### config.mk
export PLATFORM = asap7
export DESIGN_NAME = rrf_alloc_ctrl
export DESIGN_NICKNAME = d
export VERILOG_FILES = /design/src/rtl/rrf_alloc_ctrl.sv
export SDC_FILE = /design/constraint.sdc
export NUM_CORES = 1
export LEC_CHECK = 0
export BUFFER_PORTS_ARGS = -buffer_cell BUFx3_ASAP7_75t_R
export CAP_MARGIN = 20
export CORE_MARGIN = 1.2
export CORE_UTILIZATION = 45
export CORNER = TC
export CTS_CLUSTER_SIZE = 8
export DETAILED_ROUTE_END_ITERATION = 6
export MAX_ROUTING_LAYER = M5
export PLACE_DENSITY = 0.74
export SYNTH_ARGS = -nofsm -noshare
export SYNTH_HDL_FRONTEND = slang
export SYNTH_SLANG_ARGS = --single-unit
export TNS_END_PERCENT = 50
### constraint.sdc
# times in ps, capacitances in fF
create_clock -name clk -period 521 [get_ports clk]
set_input_delay 0 -clock clk [delete_from_list [all_inputs] [get_ports clk]]
set_output_delay 0 -clock clk [all_outputs]
set_load 1 [all_outputs]
### src/rtl/rrf_alloc_ctrl.sv
// rtl/rrf_alloc_ctrl.sv - rename-register/ROB ring allocation controller with mispredict recovery
module rrf_alloc_ctrl #(
    parameter int RRF_NUM     = 64,
    parameter int RRF_SEL     = 6,
    parameter int RECOVER_CYC = 2
) (
    input  logic               clk,
    input  logic               reset,
    input  logic               req1,
    input  logic               req2,
    input  logic [1:0]         comnum,
    input  logic [RRF_SEL-1:0] comptr,
    input  logic               prmiss,
    output logic               stall,
    output logic               dp1,
    output logic               dp2,
    output logic [RRF_SEL-1:0] dp1_addr,
    output logic [RRF_SEL-1:0] dp2_addr,
    output logic [RRF_SEL-1:0] dispatchptr,
    output logic [RRF_SEL:0]   rrf_freenum,
    output logic               recovering,
    output logic               err_proto,
    output logic               err_ovf
);

    typedef enum logic {RUN, RECOVER} state_t;

    localparam logic [RRF_SEL:0] FULL     = (RRF_SEL+1)'(RRF_NUM);
    localparam logic [3:0]       CNT_INIT = 4'(RECOVER_CYC - 1);

    state_t           state;
    logic [3:0]       cnt;
    logic [1:0]       need;
    logic [1:0]       alloc;
    logic [RRF_SEL:0] occupied;
    logic [RRF_SEL+1:0] sum;
    logic             ovf;

    assign need  = {1'b0, req1} + {1'b0, req1 & req2};
    assign stall = prmiss | (state == RECOVER)
                 | ({{(RRF_SEL-1){1'b0}}, need} > rrf_freenum);
    assign dp1   = req1 & ~stall;
    assign dp2   = req1 & req2 & ~stall;
    assign alloc = {1'b0, dp1} + {1'b0, dp2};

    assign dp1_addr = dispatchptr;
    assign dp2_addr = dispatchptr + RRF_SEL'(1);

    // Grant only ever consumes registered free entries, so free - alloc never underflows.
    assign occupied = FULL - rrf_freenum;
    assign ovf      = {{(RRF_SEL-1){1'b0}}, comnum} > occupied;
    assign sum      = {1'b0, rrf_freenum} - {{RRF_SEL{1'b0}}, alloc}
                    + {{RRF_SEL{1'b0}}, comnum};

    always_ff @(posedge clk) begin
        if (reset) begin
            state       <= RUN;
            cnt         <= '0;
            dispatchptr <= '0;
            rrf_freenum <= FULL;
            recovering  <= 1'b0;
            err_proto   <= 1'b0;
            err_ovf     <= 1'b0;
        end else begin
            if (req2 && !req1)
                err_proto <= 1'b1;
            if (prmiss) begin
                state       <= RECOVER;
                recovering  <= 1'b1;
                cnt         <= CNT_INIT;
                dispatchptr <= comptr;
                rrf_freenum <= FULL;
            end else if (state == RECOVER) begin
                // Follow the commit pointer until restart; commits are implied by the flush.
                dispatchptr <= comptr;
                rrf_freenum <= FULL;
                if (cnt == 4'd0) begin
                    state      <= RUN;
                    recovering <= 1'b0;
                end else begin
                    cnt <= cnt - 4'd1;
                end
            end else begin
                dispatchptr <= dispatchptr + {{(RRF_SEL-2){1'b0}}, alloc};
                rrf_freenum <= (sum > {1'b0, FULL}) ? FULL : sum[RRF_SEL:0];
                if (ovf)
                    err_ovf <= 1'b1;
            end
        end
    end

endmodule

==> results of run 1 <==
==> final cells by class <==
| type | instances | area share |
|---|---|---|
| tap | 48 | 0.0530 |
| multi-input combinational | 105 | 0.445 |
| inverter | 30 | 0.0502 |
| clock buffer | 4 | 0.0110 |
| timing repair buffer | 66 | 0.210 |
| sequential | 21 | 0.232 |
==> state kept, by name (all words and copies together) (netlist names) <==
signal / cells
dispatchptr: 6
recovering: 1
err_proto: 1
err_ovf: 1
state: 1
cnt: 4
rrf_freenum: 7
==> routing by layer <==
metal | share of wire | vias to the layer above | track usage
M7 | 0 | - | -
M6 | 0 | 0 | -
M5 | 0.044 | 0 | 0.0230
M4 | 0.10 | 17 | 0.0200
M3 | 0.46 | 80 | 0.127
M2 | 0.39 | 848 | 0.137
M1 | - | 653 | -
==> synth_stat cells (all sizes together) <==
| cell type | count |
|---|---|
| FA | 4 |
| INV | 30 |
| OAI21 | 5 |
| AO31 | 1 |
| AO21 | 9 |
| AOI22 | 2 |
| NAND2 | 6 |
| OR4 | 5 |
| BUF | 10 |
| OR3 | 4 |
| AND3 | 14 |
| AND4 | 7 |
| OA211 | 1 |
| OA21 | 5 |
| XOR2 | 1 |
| AND2 | 12 |
| NOR2 | 7 |
| OR2 | 3 |
| DFFHQN | 21 |
| XNOR2 | 12 |
| AO221 | 2 |
| AOI21 | 3 |
| AO32 | 2 |
==> power groups by stage <==
stage               Sequential (mW)  Clock, mW  Combinational, mW
finish                       0.0532     0.0219             0.0436
global route                 0.0533     0.0238             0.0460
CTS                          0.0532     0.0224             0.0438
detailed placement           0.0553          0             0.0416
global placement             0.0552          0             0.0412
floorplan                    0.0553          0             0.0293
==> critical path, delay by kind of cell, from the launching register on <==
family | cells | cell delay [ps]
flip-flops | 1 | 63
AO/OA/AOI/OAI | 4 | 82
AND/OR/NAND/NOR | 5 | 160
buffers and inverters | 1 | 25
adder cells (fa/ha/maj) | 3 | 149
==> cell families after synthesis <==
group / count (synthesis)
AO/OA/AOI/OAI: 30
XOR/XNOR: 13
adder cells (fa/ha/maj): 4
buffers and inverters: 40
flip-flops: 21
AND/OR/NAND/NOR: 58
==> how the worst min path moves through the flow <==
stage	startpoint	to	slack, ps	cells past startpoint
floorplan	reset	recovering	-5	1
global placement	reset	recovering	18	2
detailed placement	reset	recovering	18	2
CTS	comptr[1]	dispatchptr[1]	1	4
global route	comptr[1]	dispatchptr[1]	0.7	4
finish	comptr[1]	dispatchptr[1]	2	4
==> timing repair <==
item	in CTS	in global routing
resized for setup	0	0
hold buffers	16	0
setup endpoints to repair	0	0
hold endpoints to repair	15	0
==> flow_summary.rst, run 1 <==
.. list-table::
   :header-rows: 1

   * - Metric
     - Value
   * - Worst path required time
     - 556 ps
   * - Slew Limit Headroom
     - 0.746
   * - Setup CP Type
     - flip-flop to flip-flop
   * - Global-route wire length before repair
     - 660 um
   * - Arrival time at the worst endpoint
     - 527 ps
   * - Share of the cycle needed by the critical path after routing
     - 0.944
   * - Worst hold slack
     - 2.50 ps
   * - Share of the synthesized netlist area taken by xor and xnor gates
     - 0.104
   * - Die footprint
     - 82.4 um2
   * - Worst flop-to-flop path startpoint
     - rrf_freenum[4]
   * - Unrepaired setup endpoints after global routing
     - no
   * - Utilization after layout
     - 0.619
   * - Nets@finish
     - 244
   * - Count of synthesis-stage warnings from yosys
     - 1
   * - Post-Place Cells
     - 254
   * - Compound-Gate Fraction of Synth Area
     - 0.170
   * - Internal power of the cells
     - 0.0831 mW
   * - Number of library cell types mapped by synthesis
     - 30
   * - Power share of the combinational group
     - 0.367
   * - Switching power of the nets
     - 0.0355 mW
   * - Sequential share of the synthesized area
     - 0.305
   * - Worst-case reg-to-reg path depth
     - 13
   * - DRC violation count after routing
     - 0
   * - Max Clock Freq
     - 2030 MHz
   * - Die height
     - 9.08 um
   * - Static leakage
     - 24.8 nW
   * - Later-pin clock latency in the skew report
     - 46 ps
   * - Total Power
     - 0.119 mW
   * - Number of cells in the finished layout apart from fillers
     - 274
   * - Synthesized flop and latch total
     - 21
   * - Initial detailed-routing violation count
     - 27
   * - Worst slack, placed
     - 29.1 ps
   * - Register cell area after layout
     - 6.12 um2
   * - Count of clock tree sinks
     - 21
   * - Post-route cell area
     - 26.4 um2
   * - Die width
     - 9.08 um
   * - Max FO, Critical Path
     - 7
   * - Most common cell after layout, fill and taps aside
     - BUFx3_ASAP7_75t_R
   * - Total clock buffers created by CTS
     - 3
   * - Detail-routed net length per standard cell
     - 1.49 um
   * - Cell types occupying the most area after synthesis
     - DFFHQNx1_ASAP7_75t_R, XNOR2x2_ASAP7_75t_R, INVx1_ASAP7_75t_R
   * - Cell area power density
     - 4490 nW/um2
   * - Clock Skew
     - 3.77 ps
   * - Routed via count
     - 1,598
   * - Number of failing hold endpoints at the final stage
     - 0
   * - Total length of routed wires
     - 409 um
   * - Wire length the detailed router placed on M2
     - 161 um
   * - Time the worst path needs with I/O delays and setup
     - 492 ps
   * - Worst setup slack after layout
     - 29.2 ps
   * - TritonCTS clock tree
     - built
   * - Total area of multi-input combinational cells
     - 11.8 um2
   * - Total routing resource utilization after global routing
     - 0.0824
   * - Average size of a mapped cell
     - 0.121 um2
   * - Maximum VDD drop
     - 1.10 mV
   * - Vias in the first global route
     - 1,530
   * - Total length of routed M3 wires
     - 187 um
   * - Clock buffer depth
     - 2
   * - Post-detail-place hpwl
     - 341 um
   * - Simple-gate area share of the yosys netlist
     - 0.270
   * - Maximum single-stage delay on the critical path
     - 79 ps
   * - Worst Setup SP
     - rrf_freenum[4]
   * - Post-synthesis instance area
     - 20.1 um2
   * - Cell taking the most area after synthesis
     - DFFHQNx1_ASAP7_75t_R
   * - Boundary pin count
     - 44
   * - Antenna fix cells
     - 0
   * - Clock-pin transition on the worst setup and hold timing paths
     - 34 ps
   * - Worst setup SP type
     - flip-flop
   * - Capturing instance or port of the critical path
     - rrf_freenum[1]
   * - Fin Setup TNS
     - 0 ps
   * - Total placed instance area
     - 25.0 um2
   * - Count of antenna-violating nets left after detailed routing
     - 0
   * - Count of final max-slew check failures
     - 0
   * - Weighted congestion reported at the end of routability-driven placement
     - 0.537
   * - Number of port buffers
     - 43
   * - Fillcell total
     - 233
   * - CTS Root Buffer Type
     - BUFx2_ASAP7_75t_R
   * - Fraction of post-synthesis cell area in the top cell type by area
     - 0.305
   * - Part of the total power dissipated in the clock network
     - 0.184
   * - Endpoint class of the critical path
     - flip-flop
   * - Dominant combinational cell family by area after synthesis
     - simple AND/OR/NAND/NOR gates
   * - Most frequent cells in the layout
     - BUFx3_ASAP7_75t_R, INVx1_ASAP7_75t_R, DFFHQNx1_ASAP7_75t_R
   * - Master of the slowest instance on the critical path
     - FAx1_ASAP7_75t_R
   * - Syn-to-layout area delta
     - 31.7%
   * - Post-CTS setup buffer count
     - 0
   * - Number of rows in the core area
     - 24
   * - Type of the worst min-delay path
     - primary input to flip-flop
   * - Count of mapped cells out of synthesis
     - 166
   * - Via-to-Cell Ratio
     - 5.83
   * - Outcome
     - finished clean
   * - Grt total ovfl
     - 0
   * - Share of post-route cells with drive strength above 1
     - 0.500
   * - H-tree level count
     - 1
   * - Post-synthesis adder-cell area fraction
     - 0.0407
   * - Wire length on M4
     - 42 um
   * - Number of nets in the synthesized netlist
     - 183
   * - Initial Util
     - 0.470
   * - Largest net degree at the start of global routing
     - 12
   * - Fraction of power spent switching nets
     - 0.299
   * - Actual slew at the worst max-slew pin
     - 81.4 ps
   * - Sequential share of power
     - 0.448
   * - Core box area
     - 42.7 um2
   * - Initial DRT Pass Iterations
     - 4
   * - Total of max-cap violations
     - 0
   * - List of cells traversed by the critical path
     - AND3x4 -> AND4x2 -> OAI21x1 -> AND4x2 -> FAx1 -> FAx1 -> INVx1 -> FAx1 -> OR2x2 -> OAI21x1 -> AO221x2 -> OAI21x1 -> AND3x1
   * - Destination of the worst register-to-register timing path
     - rrf_freenum[1]
   * - Setup slack of the worst register-to-register path
     - 29 ps
   * - Setup violations, final
     - 0
Note: power is estimated with default switching activity, not from simulation.
==> inputs of run 2 (changes only) <==
ABC_AREA = 1   (was default)
PLACE_DENSITY = default   (was 0.74)
PLACE_DENSITY_LB_ADDON = 0.3   (was default)
==> run 2 against run 1 <==
- maximum frequency down 2.9%
- worst setup slack worse by 15 ps
- total power up 71%
- critical endpoint is now rrf_freenum[3]
==> flow_summary.rst, run 2 <==
.. list-table::
   :header-rows: 1

   * - Metric
     - Value
   * - Number of rows in the core area
     - 25 (was 24)
   * - Total length of routed wires
     - 398 um (was 409 um)
   * - Fraction of post-synthesis cell area in the top cell type by area
     - 0.281 (was 0.305)
   * - Cell area power density
     - 6820 nW/um2 (was 4490 nW/um2)
   * - Initial DRT Pass Iterations
     - 2 (was 4)
   * - Endpoint class of the critical path
     - flip-flop (unchanged)
   * - Count of final max-slew check failures
     - 0 (unchanged)
   * - Time the worst path needs with I/O delays and setup
     - 507 ps (was 492 ps)
   * - Share of synthesized flip-flops with an asynchronous set or reset
     - 0 (unchanged)
   * - Simple-gate area share of the yosys netlist
     - 0.201 (was 0.270)
   * - Total routing resource utilization after global routing
     - 0.0770 (was 0.0824)
   * - Slew Limit Headroom
     - 0.733 (was 0.746)
   * - Switching power of the nets
     - 0.0680 mW (was 0.0355 mW)
   * - Worst setup SP type
     - flip-flop (unchanged)
   * - Share of post-route cells with drive strength above 1
     - 0.528 (was 0.500)
   * - Most frequent cells in the layout
     - BUFx3_ASAP7_75t_R, INVx1_ASAP7_75t_R, BUFx2_ASAP7_75t_R (was BUFx3_ASAP7_75t_R, INVx1_ASAP7_75t_R, DFFHQNx1_ASAP7_75t_R)
   * - Clock-pin transition on the worst setup and hold timing paths
     - 41 ps (was 34 ps)
   * - Total of max-cap violations
     - 0 (unchanged)
   * - Initial detailed-routing violation count
     - 1 (was 27)
   * - Total Power
     - 0.203 mW (was 0.119 mW)
   * - Max FO, Critical Path
     - 5 (was 7)
   * - Synthesized flop and latch total
     - 21 (unchanged)
   * - Largest register FFs
     - 7 (unchanged)
   * - Type of the worst min-delay path
     - primary input to flip-flop (unchanged)
   * - Clock buffer depth
     - 2 (unchanged)
   * - Post-route cell area
     - 29.7 um2 (was 26.4 um2)
   * - Share of the cycle needed by the critical path after routing
     - 0.972 (was 0.944)
   * - Maximum VDD drop
     - 2.20 mV (was 1.10 mV)
   * - Count of mapped cells out of synthesis
     - 175 (was 166)
   * - Internal power of the cells
     - 0.135 mW (was 0.0831 mW)
   * - Antenna fix cells
     - 0 (unchanged)
   * - Fraction of power spent switching nets
     - 0.335 (was 0.299)
   * - Number of library cell types mapped by synthesis
     - 30 (unchanged)
   * - Vias in the first global route
     - 1,627 (was 1,530)
   * - Core box area
     - 46.7 um2 (was 42.7 um2)
   * - Boundary pin count
     - 44 (unchanged)
   * - Post-synthesis instance area
     - 21.8 um2 (was 20.1 um2)
   * - Global-route wire length before repair
     - 674 um (was 660 um)
   * - Fillcell total
     - 254 (was 233)
   * - Actual slew at the worst max-slew pin
     - 85.4 ps (was 81.4 ps)
   * - Arrival time at the worst endpoint
     - 542 ps (was 527 ps)
   * - Worst hold slack
     - 2.44 ps (was 2.50 ps)
   * - Cell types occupying the most area after synthesis
     - DFFHQNx1_ASAP7_75t_R, XOR2x2_ASAP7_75t_R, AOI21x1_ASAP7_75t_R (was DFFHQNx1_ASAP7_75t_R, XNOR2x2_ASAP7_75t_R, INVx1_ASAP7_75t_R)
   * - Sequential share of power
     - 0.292 (was 0.448)
   * - Die height
     - 9.36 um (was 9.08 um)
   * - Nets@finish
     - 268 (was 244)
   * - Compound-Gate Fraction of Synth Area
     - 0.225 (was 0.170)
   * - Unrepaired setup endpoints after global routing
     - yes (was no)
   * - Total placed instance area
     - 27.0 um2 (was 25.0 um2)
   * - Later-pin clock latency in the skew report
     - 49 ps (was 46 ps)
   * - Die footprint
     - 87.6 um2 (was 82.4 um2)
   * - Number of nets in the synthesized netlist
     - 192 (was 183)
   * - Initial Util
     - 0.467 (was 0.470)
   * - TritonCTS clock tree
     - built (unchanged)
   * - Die width
     - 9.36 um (was 9.08 um)
   * - Number of failing hold endpoints at the final stage
     - 0 (unchanged)
   * - Share of the synthesized netlist area taken by xor and xnor gates
     - 0.132 (was 0.104)
   * - CTS Root Buffer Type
     - BUFx2_ASAP7_75t_R (unchanged)
   * - Number of port buffers
     - 43 (unchanged)
   * - Count of synthesis-stage warnings from yosys
     - 1 (unchanged)
   * - Max Clock Freq
     - 1970 MHz (was 2030 MHz)
   * - Weighted congestion reported at the end of routability-driven placement
     - 0.542 (was 0.537)
   * - Setup CP Type
     - flip-flop to flip-flop (unchanged)
   * - Most repeated cell in the gate-level netlist after synthesis
     - INVx1_ASAP7_75t_R (unchanged)
   * - Power share of the combinational group
     - 0.505 (was 0.367)
   * - Post-detail-place hpwl
     - 332 um (was 341 um)
   * - Post-synthesis adder-cell area fraction
     - 0.0375 (was 0.0407)
   * - Worst path required time
     - 556 ps (about the same)
   * - Grt total ovfl
     - 0 (unchanged)
   * - Count of clock tree sinks
     - 21 (unchanged)
   * - Setup violations, final
     - 0 (unchanged)
   * - Synth Flop Type
     - DFFHQNx1_ASAP7_75t_R (unchanged)
   * - Register bank with the most flops
     - rrf_freenum (unchanged)
   * - DRC violation count after routing
     - 0 (unchanged)
   * - Via-to-Cell Ratio
     - 5.26 (was 5.83)
   * - Static leakage
     - 28.1 nW (was 24.8 nW)
   * - Cell taking the most area after synthesis
     - DFFHQNx1_ASAP7_75t_R (unchanged)
   * - Outcome
     - finished clean (unchanged)
   * - Routed via count
     - 1,579 (was 1,598)
   * - Average size of a mapped cell
     - 0.125 um2 (was 0.121 um2)
   * - Clock Skew
     - 4.41 ps (was 3.77 ps)
   * - Sequential share of the synthesized area
     - 0.281 (was 0.305)
   * - Registers with the highest flip-flop counts
     - rrf_freenum x7, dispatchptr x6, cnt x4 (unchanged)
   * - Part of the total power dissipated in the clock network
     - 0.203 (was 0.184)
   * - Count of antenna-violating nets left after detailed routing
     - 0 (unchanged)
   * - Synth cell count leaders
     - INVx1_ASAP7_75t_R, DFFHQNx1_ASAP7_75t_R, AOI21x1_ASAP7_75t_R, XOR2x2_ASAP7_75t_R, AO21x1_ASAP7_75t_R (was INVx1_ASAP7_75t_R, DFFHQNx1_ASAP7_75t_R, AND3x1_ASAP7_75t_R)
   * - Dominant combinational cell family by area after synthesis
     - compound AO/OA/AOI/OAI gates (was simple AND/OR/NAND/NOR gates)
   * - Syn-to-layout area delta
     - 36.4% (was 31.7%)
   * - H-tree level count
     - 1 (unchanged)
   * - Total clock buffers created by CTS
     - 3 (unchanged)
   * - Most common cell after layout, fill and taps aside
     - BUFx3_ASAP7_75t_R (unchanged)
   * - Detail-routed net length per standard cell
     - 1.33 um (was 1.49 um)
   * - Largest net degree at the start of global routing
     - 14 (was 12)
## run 2: final cells by class
cell class	count	area, um2	area share
multi-input combinational	110	13.1	0.439
timing repair buffer	81	6.78	0.228
sequential	21	6.12	0.206
inverter	34	1.65	0.0554
tap	50	1.46	0.0490
clock buffer	4	0.656	0.0221
## run 2: path summary, 6_finish.rpt
kind / cells after the start / end / slack [ps] / from
max: 15 / rrf_freenum[3] / 14 / rrf_freenum[5]
min: 5 / rrf_freenum[0] / 2 / comnum[0]
max reg2reg: 15 / rrf_freenum[3] / 14 / rrf_freenum[5]
min reg2reg: 1 / err_ovf / 53 / err_ovf
## run 2: worst max-delay path, cell delays in order (launching register included)
cell and delay, ps:
DFFHQNx1_ASAP7_75t_R 70, NAND3x2_ASAP7_75t_R 27, NOR2x2_ASAP7_75t_R 16, AOI21x1_ASAP7_75t_R 16, NAND2x1_ASAP7_75t_R 15, NOR2x1_ASAP7_75t_R 22
FAx1_ASAP7_75t_R 78, FAx1_ASAP7_75t_R 38, INVx1_ASAP7_75t_R 25, FAx1_ASAP7_75t_R 28, OR3x1_ASAP7_75t_R 45, OAI21x1_ASAP7_75t_R 13
XNOR2x2_ASAP7_75t_R 39, NOR2x1_ASAP7_75t_R 15, OAI21x1_ASAP7_75t_R 26, AOI21x1_ASAP7_75t_R 17
## run 2: stage by stage
stage	setup TNS [ps]	util	setup WS [ps]	cells
final	0	0.637	14.4	300
after global routing	-61.3	0.637	-14.9	300
after CTS	0	0.625	3.33	294
after detailed placement	0	0.578	9.84	269
after global placement	0	0.578	15.4	269
after floorplan	-94.2	-	-16.8	175
## run 2: power groups by stage
stage	sequential, mW	combinational [mW]	clock (mW)
floorplan	0.0622	0.0712	0
global placement	0.0614	0.0930	0
detailed placement	0.0615	0.0931	0
CTS	0.0593	0.0963	0.0419
global route	0.0596	0.108	0.0428
finish	0.0593	0.102	0.0411
## run 2: cells by family after synthesis
| kind of cell | count (synthesis) |
|---|---|
| AOI/OAI and AO/OA | 46 |
| xor gates and xnor gates | 18 |
| adders and majority gates | 4 |
| buffers and inverters | 44 |
| DFF | 21 |
| and+or+nand+nor | 42 |
## run 2: layer usage
metal | track usage | routed length [um] | share of wire
M7 | - | 0 | 0
M6 | - | 0 | 0
M5 | 0.0233 | 18 | 0.045
M4 | 0.0168 | 24 | 0.060
M3 | 0.122 | 193 | 0.48
M2 | 0.124 | 162 | 0.41
## run 2: timing repair
| item | in CTS | in global routing |
|---|---|---|
| hold endpoints to repair | 20 | 0 |
| setup buffers | 0 | 6 |
| hold buffers | 21 | 0 |
| gates resized for setup | 0 | 1 |
| setup endpoints to repair | 0 | 7 |
